===== src/rtl/seven_seg_capture.sv =====
`default_nettype none
// ============================================================================
//  Module      : seven_seg_capture
//  Description : Samples a time-multiplexed active-low seven-segment bus,
//                qualifies each digit for stability, decodes segment patterns
//                back to hex nibbles and presents whole words on a one-entry
//                valid/ready output with overrun indication.
//  Revision    : 1.0 - initial release
// ============================================================================
module seven_seg_capture #(
    parameter int NUM_DIGITS    = 4,
    parameter int STABLE_CYCLES = 3
) (
    input  logic                    clk,
    input  logic                    rst_n,
    input  logic [6:0]              seg_in,
    input  logic [NUM_DIGITS-1:0]   digit_sel_n,
    output logic                    out_valid,
    input  logic                    out_ready,
    output logic [4*NUM_DIGITS-1:0] out_value,
    output logic [NUM_DIGITS-1:0]   out_err,
    output logic                    overrun
);

    localparam int                    CW          = $clog2(STABLE_CYCLES + 1);
    localparam logic [CW-1:0]         C_STABLE    = CW'(STABLE_CYCLES);
    localparam logic [CW-1:0]         C_STABLE_M1 = CW'(STABLE_CYCLES - 1);
    localparam logic [CW-1:0]         C_ONE       = CW'(1);
    localparam logic [NUM_DIGITS-1:0] C_ALL_SET   = '1;

    // True when exactly one select line is driven low.
    function automatic logic onehot_low(input logic [NUM_DIGITS-1:0] sel_n);
        int zeros;
        zeros = 0;
        for (int i = 0; i < NUM_DIGITS; i++) begin
            if (!sel_n[i]) zeros++;
        end
        return (zeros == 1);
    endfunction

    // Returns {err, nibble}; unknown patterns decode to nibble 0 with err set.
    function automatic logic [4:0] decode(input logic [6:0] seg);
        logic [4:0] r;
        case (seg)
            7'b1000000: r = 5'h00;
            7'b1111001: r = 5'h01;
            7'b0100100: r = 5'h02;
            7'b0110000: r = 5'h03;
            7'b0011001: r = 5'h04;
            7'b0010010: r = 5'h05;
            7'b0000010: r = 5'h06;
            7'b1111000: r = 5'h07;
            7'b0000000: r = 5'h08;
            7'b0010000: r = 5'h09;
            7'b0001000: r = 5'h0A;
            7'b0000011: r = 5'h0B;
            7'b1000110: r = 5'h0C;
            7'b0100001: r = 5'h0D;
            7'b0000110: r = 5'h0E;
            7'b0001110: r = 5'h0F;
            default:    r = 5'h10;
        endcase
        return r;
    endfunction

    logic [6:0]              seg_q, seg_d;
    logic [NUM_DIGITS-1:0]   sel_q, sel_d;
    logic [CW-1:0]           cnt_q, cnt_d;
    logic                    hit_q, hit_d;
    logic [NUM_DIGITS-1:0]   mask_q, mask_d;
    logic [4*NUM_DIGITS-1:0] slot_val_q, slot_val_d;
    logic [NUM_DIGITS-1:0]   slot_err_q, slot_err_d;
    logic                    out_valid_q, out_valid_d;
    logic [4*NUM_DIGITS-1:0] out_value_q, out_value_d;
    logic [NUM_DIGITS-1:0]   out_err_q, out_err_d;
    logic                    overrun_q, overrun_d;
    logic [4:0]              w_dec;
    logic                    w_frame_done;

    assign w_dec        = decode(seg_q);
    assign w_frame_done = (mask_q == C_ALL_SET);

    // Input registering and stability tracking. The counter describes the pair
    // being registered this edge, so it reaches STABLE_CYCLES right after the
    // last qualifying edge; hit marks the single cycle a run first qualifies.
    always_comb begin
        seg_d = seg_in;
        sel_d = digit_sel_n;
        cnt_d = cnt_q;
        hit_d = 1'b0;
        if (!onehot_low(digit_sel_n)) begin
            cnt_d = '0;
        end else if ({seg_in, digit_sel_n} != {seg_q, sel_q}) begin
            cnt_d = C_ONE;
            hit_d = (STABLE_CYCLES == 1);
        end else if (cnt_q != C_STABLE) begin
            cnt_d = cnt_q + C_ONE;
            hit_d = (cnt_q == C_STABLE_M1);
        end
    end

    // Frame assembly and output handshake. A frame completing while the
    // output is still held (and not being accepted) is dropped with overrun.
    always_comb begin
        mask_d      = mask_q;
        slot_val_d  = slot_val_q;
        slot_err_d  = slot_err_q;
        out_valid_d = out_valid_q;
        out_value_d = out_value_q;
        out_err_d   = out_err_q;
        overrun_d   = 1'b0;
        if (w_frame_done) begin
            mask_d = '0;
            if (!out_valid_q || out_ready) begin
                out_valid_d = 1'b1;
                out_value_d = slot_val_q;
                out_err_d   = slot_err_q;
            end else begin
                overrun_d = 1'b1;
            end
        end else if (out_valid_q && out_ready) begin
            out_valid_d = 1'b0;
        end
        // A capture in the completion cycle belongs to the next frame.
        if (hit_q) begin
            for (int i = 0; i < NUM_DIGITS; i++) begin
                if (!sel_q[i]) begin
                    slot_val_d[4*i +: 4] = w_dec[3:0];
                    slot_err_d[i]        = w_dec[4];
                    mask_d[i]            = 1'b1;
                end
            end
        end
    end

    // Input stage and stability state registers.
    always_ff @(posedge clk or negedge rst_n) begin
        if (!rst_n) begin
            seg_q <= '1;
            sel_q <= '1;
            cnt_q <= '0;
            hit_q <= 1'b0;
        end else begin
            seg_q <= seg_d;
            sel_q <= sel_d;
            cnt_q <= cnt_d;
            hit_q <= hit_d;
        end
    end

    // Slot storage and output registers.
    always_ff @(posedge clk or negedge rst_n) begin
        if (!rst_n) begin
            mask_q      <= '0;
            slot_val_q  <= '0;
            slot_err_q  <= '0;
            out_valid_q <= 1'b0;
            out_value_q <= '0;
            out_err_q   <= '0;
            overrun_q   <= 1'b0;
        end else begin
            mask_q      <= mask_d;
            slot_val_q  <= slot_val_d;
            slot_err_q  <= slot_err_d;
            out_valid_q <= out_valid_d;
            out_value_q <= out_value_d;
            out_err_q   <= out_err_d;
            overrun_q   <= overrun_d;
        end
    end

    assign out_valid = out_valid_q;
    assign out_value = out_value_q;
    assign out_err   = out_err_q;
    assign overrun   = overrun_q;

endmodule
`default_nettype wire


===== config.mk =====
export PLATFORM = ihp-sg13g2
export DESIGN_NAME = seven_seg_capture
export DESIGN_NICKNAME = d
export VERILOG_FILES = /design/src/rtl/seven_seg_capture.sv
export SDC_FILE = /design/constraint.sdc
export NUM_CORES = 1
export LEC_CHECK = 0
export BUFFER_PORTS_ARGS = -buffer_cell sg13g2_buf_2
export CORE_MARGIN = 20
export CORE_UTILIZATION = 30
export CTS_CLUSTER_SIZE = 7
export DETAILED_ROUTE_END_ITERATION = 10
export PLACE_DENSITY = 0.51
export SLEW_MARGIN = 5
export SYNTH_ARGS = -nofsm -noshare
export SYNTH_HDL_FRONTEND = slang
export SYNTH_SLANG_ARGS = --single-unit
export TNS_END_PERCENT = 5

===== constraint.sdc =====
create_clock -name clk -period 1.25 [get_ports clk]
set_clock_uncertainty 0.15 [all_clocks]
set_input_delay 0.0625 -clock clk [delete_from_list [all_inputs] [get_ports clk]]
set_output_delay 0.0625 -clock clk [all_outputs]
set_load 0.02 [all_outputs]

==> impl_metrics.ini <==
[run_status]
run_status = finished, violations left
violations = max-fanout violations

[grt]
track_usage = 0.04127
grt_use_metal4 = 0
global_route.usage.metal3 = 0.07040
first_global_vias = 2048
number_of_antenna_violations_at_the_first_check_in_global_routing = 0
grt_pass1_wl_um = 12890
global_route.peak_usage_layer = Metal2
grtUsagemetal2 = 0.09769
overflow = 0
grt_start_max_net_pins = 17

[clock_tree]
worst_setup_hold_path_clk_slew_ps = 30
worstSkewPairLatency_ps = 330
cts_htree_levels = 4
cts-buffers-inserted = 17
cts_root_buf = buf_4
cts.path.max_buffers = 2
tritoncts_num_sinks = 60
tritoncts = built

[drt]
num_vias = 1944
wl_um = 8160
first_iter_violations = 46
detail_route.drc_violations = 0
wl_per_cell_um = 23.93
route.antenna.remaining_nets = 0
post_drt_via_cell_ratio = 5.701
firstDrtPassIters = 4

[sta]
max_freq_mhz = 838.2
period_needed_ps = 1193
worst-slew-pin-transition_ps = 254.5
grt_setup_unrepaired = true
finalHoldViolCount = 0
slew_viol_final = 0
relSlewSlack = 0.8985
final.period_utilization = 0.9545
report.final.setup_viol = 0
drv_fanout = 1
fin_ws_ps = 56.90

[yosys]
leading_post_synthesis_cells_by_instance_count = dfrbpq_1 (60), nand2_1 (37), o21ai_1 (25)
post_synth.cell_area_avg_um2 = 19.84
synthesis.area_um2 = 4941
synth.yosys.warnings = 1
dominantRegCellSynth = dfrbpq_1
synthTopCellsByArea = dfrbpq_1 (59%), mux2_1 (7.7%), nand2_1 (5.4%), o21ai_1 (4.6%), xor2_1 (3.5%)
mappedNetlistNets = 263
synth.largest_area_cell = dfrbpq_1
synth.top_cell.area_share = 0.5949
ys_seq_area_frac = 0.5949
syn-instance-count = 249
yosysMostFrequentCell = dfrbpq_1
yosysUniqueCellTypes = 29
ys_seq_elements = 60

[layout]
insertedDiodeCount = 0
filler_cell_count = 992
flow.area_growth_from_synthesis_pct = 24.05
fin_area_um2 = 6129
share_of_post_route_cells_with_drive_strength_above_1 = 0.2698
num-nets-final = 353

[power]
power_density_nw_per_um2 = 706.9
power.static_leakage_nw = 656.2
design_power_total_mw = 4.332
power.ir.vdd_worst_v = 0.008708

[placed_design]
placement.cell_area_um2 = 5387
place_hpwl_um = 6086
post-place-ws_ps = -91.11
place_congestion = 0.4995
port-buffer-count = 35

[worst_setup_path]
path_class = reg -> reg
critPathArrivalTime_ps = 1240
r2r-start = seg_q[4]$_DFF_PN1_
critical_path.startpoint_type = register
timing.rr.end = hit_q$_DFF_PN0_
largest_fanout_on_the_critical_path = 6
endpoint_kind = register
regToRegSetupSlack_ps = 60
timing.reg2reg.worst_path_depth = 6
worst_ep_required_time_ps = 1300

[floorplan]
fp.coreArea_um2 = 15990
die_height_um = 168.3
tap_cells = 0
rows = 33
fp.dieArea_um2 = 28340
start_util = 0.3090
ioPinCount = 36
floorplan.die.width_um = 168.3

[min_path]
worst_hold_path.num_cells = 3
min_from = seg_in[4]
whs_endpoint = seg_q[4]$_DFF_PN1_
worst_min_delay_path_category = in -> reg

[flow_run]
timing.max_cap.violations = 0
## worst max-delay path, stage by stage, from the launching register on
cell	delay, ps
dfrbpq_2	220
buf_1	90
xor2_1	110
nand4_1	140
nor3_1	170
nand2b_1	110
nor3_1	80
## cells by family after synthesis
family | synth area share
and+or+nand+nor | 0.1598
DFF | 0.5949
AOI/OAI and AO/OA | 0.06572
buffers and inverters | 0.06133
muxes | 0.07712
xor gates and xnor gates | 0.04113
## area by class of cell
type | instances | area (um2) | area share
multi-input combinational | 158 | 1735 | 0.2830
timing repair buffer | 85 | 936.2 | 0.1528
clock inverter | 4 | 21.77 | 0.003552
sequential | 60 | 2952 | 0.4816
inverter | 17 | 92.53 | 0.01510
clock buffer | 17 | 391.9 | 0.06394
## sequential cells by signal, indices dropped and copies added (netlist names), 2 cells and up
signal / count
mask_q: 4
sel_q: 4
out_err: 4
seg_q: 7
out_value: 16
slot_err_q: 4
cnt_q: 2
slot_val_q: 16
## metrics by stage
stage | TNS [ps] | utilization | hold slack, ps | cells
global route | -28.88 | 0.3834 | 36.60 | 341
global placement | -286.3 | 0.3370 | 36.06 | 303
finish | 0 | 0.3834 | 61.54 | 341
CTS | 0 | 0.3778 | 48.55 | 337
detailed placement | -398.4 | 0.3370 | 36.32 | 303
floorplan | 0 | - | -36.66 | 249
## report_power, final
group | internal (mW) | switching (mW)
combinational | 0.102 | 0.0904
sequential | 2.61 | 0.0169
clock | 0.971 | 0.541
total | 3.68 | 0.648
## routing by layer
layer	vias up	routed length, um
Metal1	1059	-
Metal2	861	4236
Metal3	24	3827
Metal4	0	96
Metal5	-	0
## repair_timing
item | in CTS | in global routing
endpoints found under the setup margin | 13 | 17
hold endpoints to repair | 30 | 0
resized for setup | 5 | 14
hold buffers | 13 | 0
pin swaps | 0 | 2
setup buffers | 0 | 4
## cell usage in the layout (no fill, tap or decap), types with 2 or more instances in the layout
| cell | instances |
|---|---|
| nor3_1 | 5 |
| nand2b_1 | 9 |
| xnor2_1 | 2 |
| nand3_1 | 7 |
| a22oi_1 | 2 |
| nor2_1 | 4 |
| nand2_1 | 36 |
| inv_1 | 21 |
| dfrbpq_2 | 7 |
| and2_1 | 4 |
| nor2_2 | 2 |
| nor2b_1 | 3 |
| xor2_1 | 12 |
| o21ai_1 | 25 |
| a21oi_1 | 6 |
| dfrbpq_1 | 53 |
| nor4_2 | 4 |
| buf_2 | 47 |
| buf_4 | 8 |
| nand3b_1 | 3 |
| buf_1 | 14 |
| nand4_1 | 4 |
| mux2_1 | 21 |
| buf_8 | 20 |
| dlygate4sd3_1 | 13 |
## worst max path at each step
stage                       start  slack [ps]                         end
2_1_floorplan  seg_q[3]$_DFF_PN1_         160  slot_val_q[11]$_DFFE_PN0P_
3_3_place_gp   seg_q[1]$_DFF_PN1_         -50   slot_val_q[6]$_DFFE_PN0P_
3_5_place_dp   seg_q[4]$_DFF_PN1_         -90   slot_val_q[2]$_DFFE_PN0P_
4_1_cts        seg_q[5]$_DFF_PN1_           3   slot_val_q[0]$_DFFE_PN0P_
5_1_grt        seg_q[1]$_DFF_PN1_         -10   slot_val_q[0]$_DFFE_PN0P_
6_report       seg_q[4]$_DFF_PN1_          60             hit_q$_DFF_PN0_
Power figures use the tool's default switching activity.
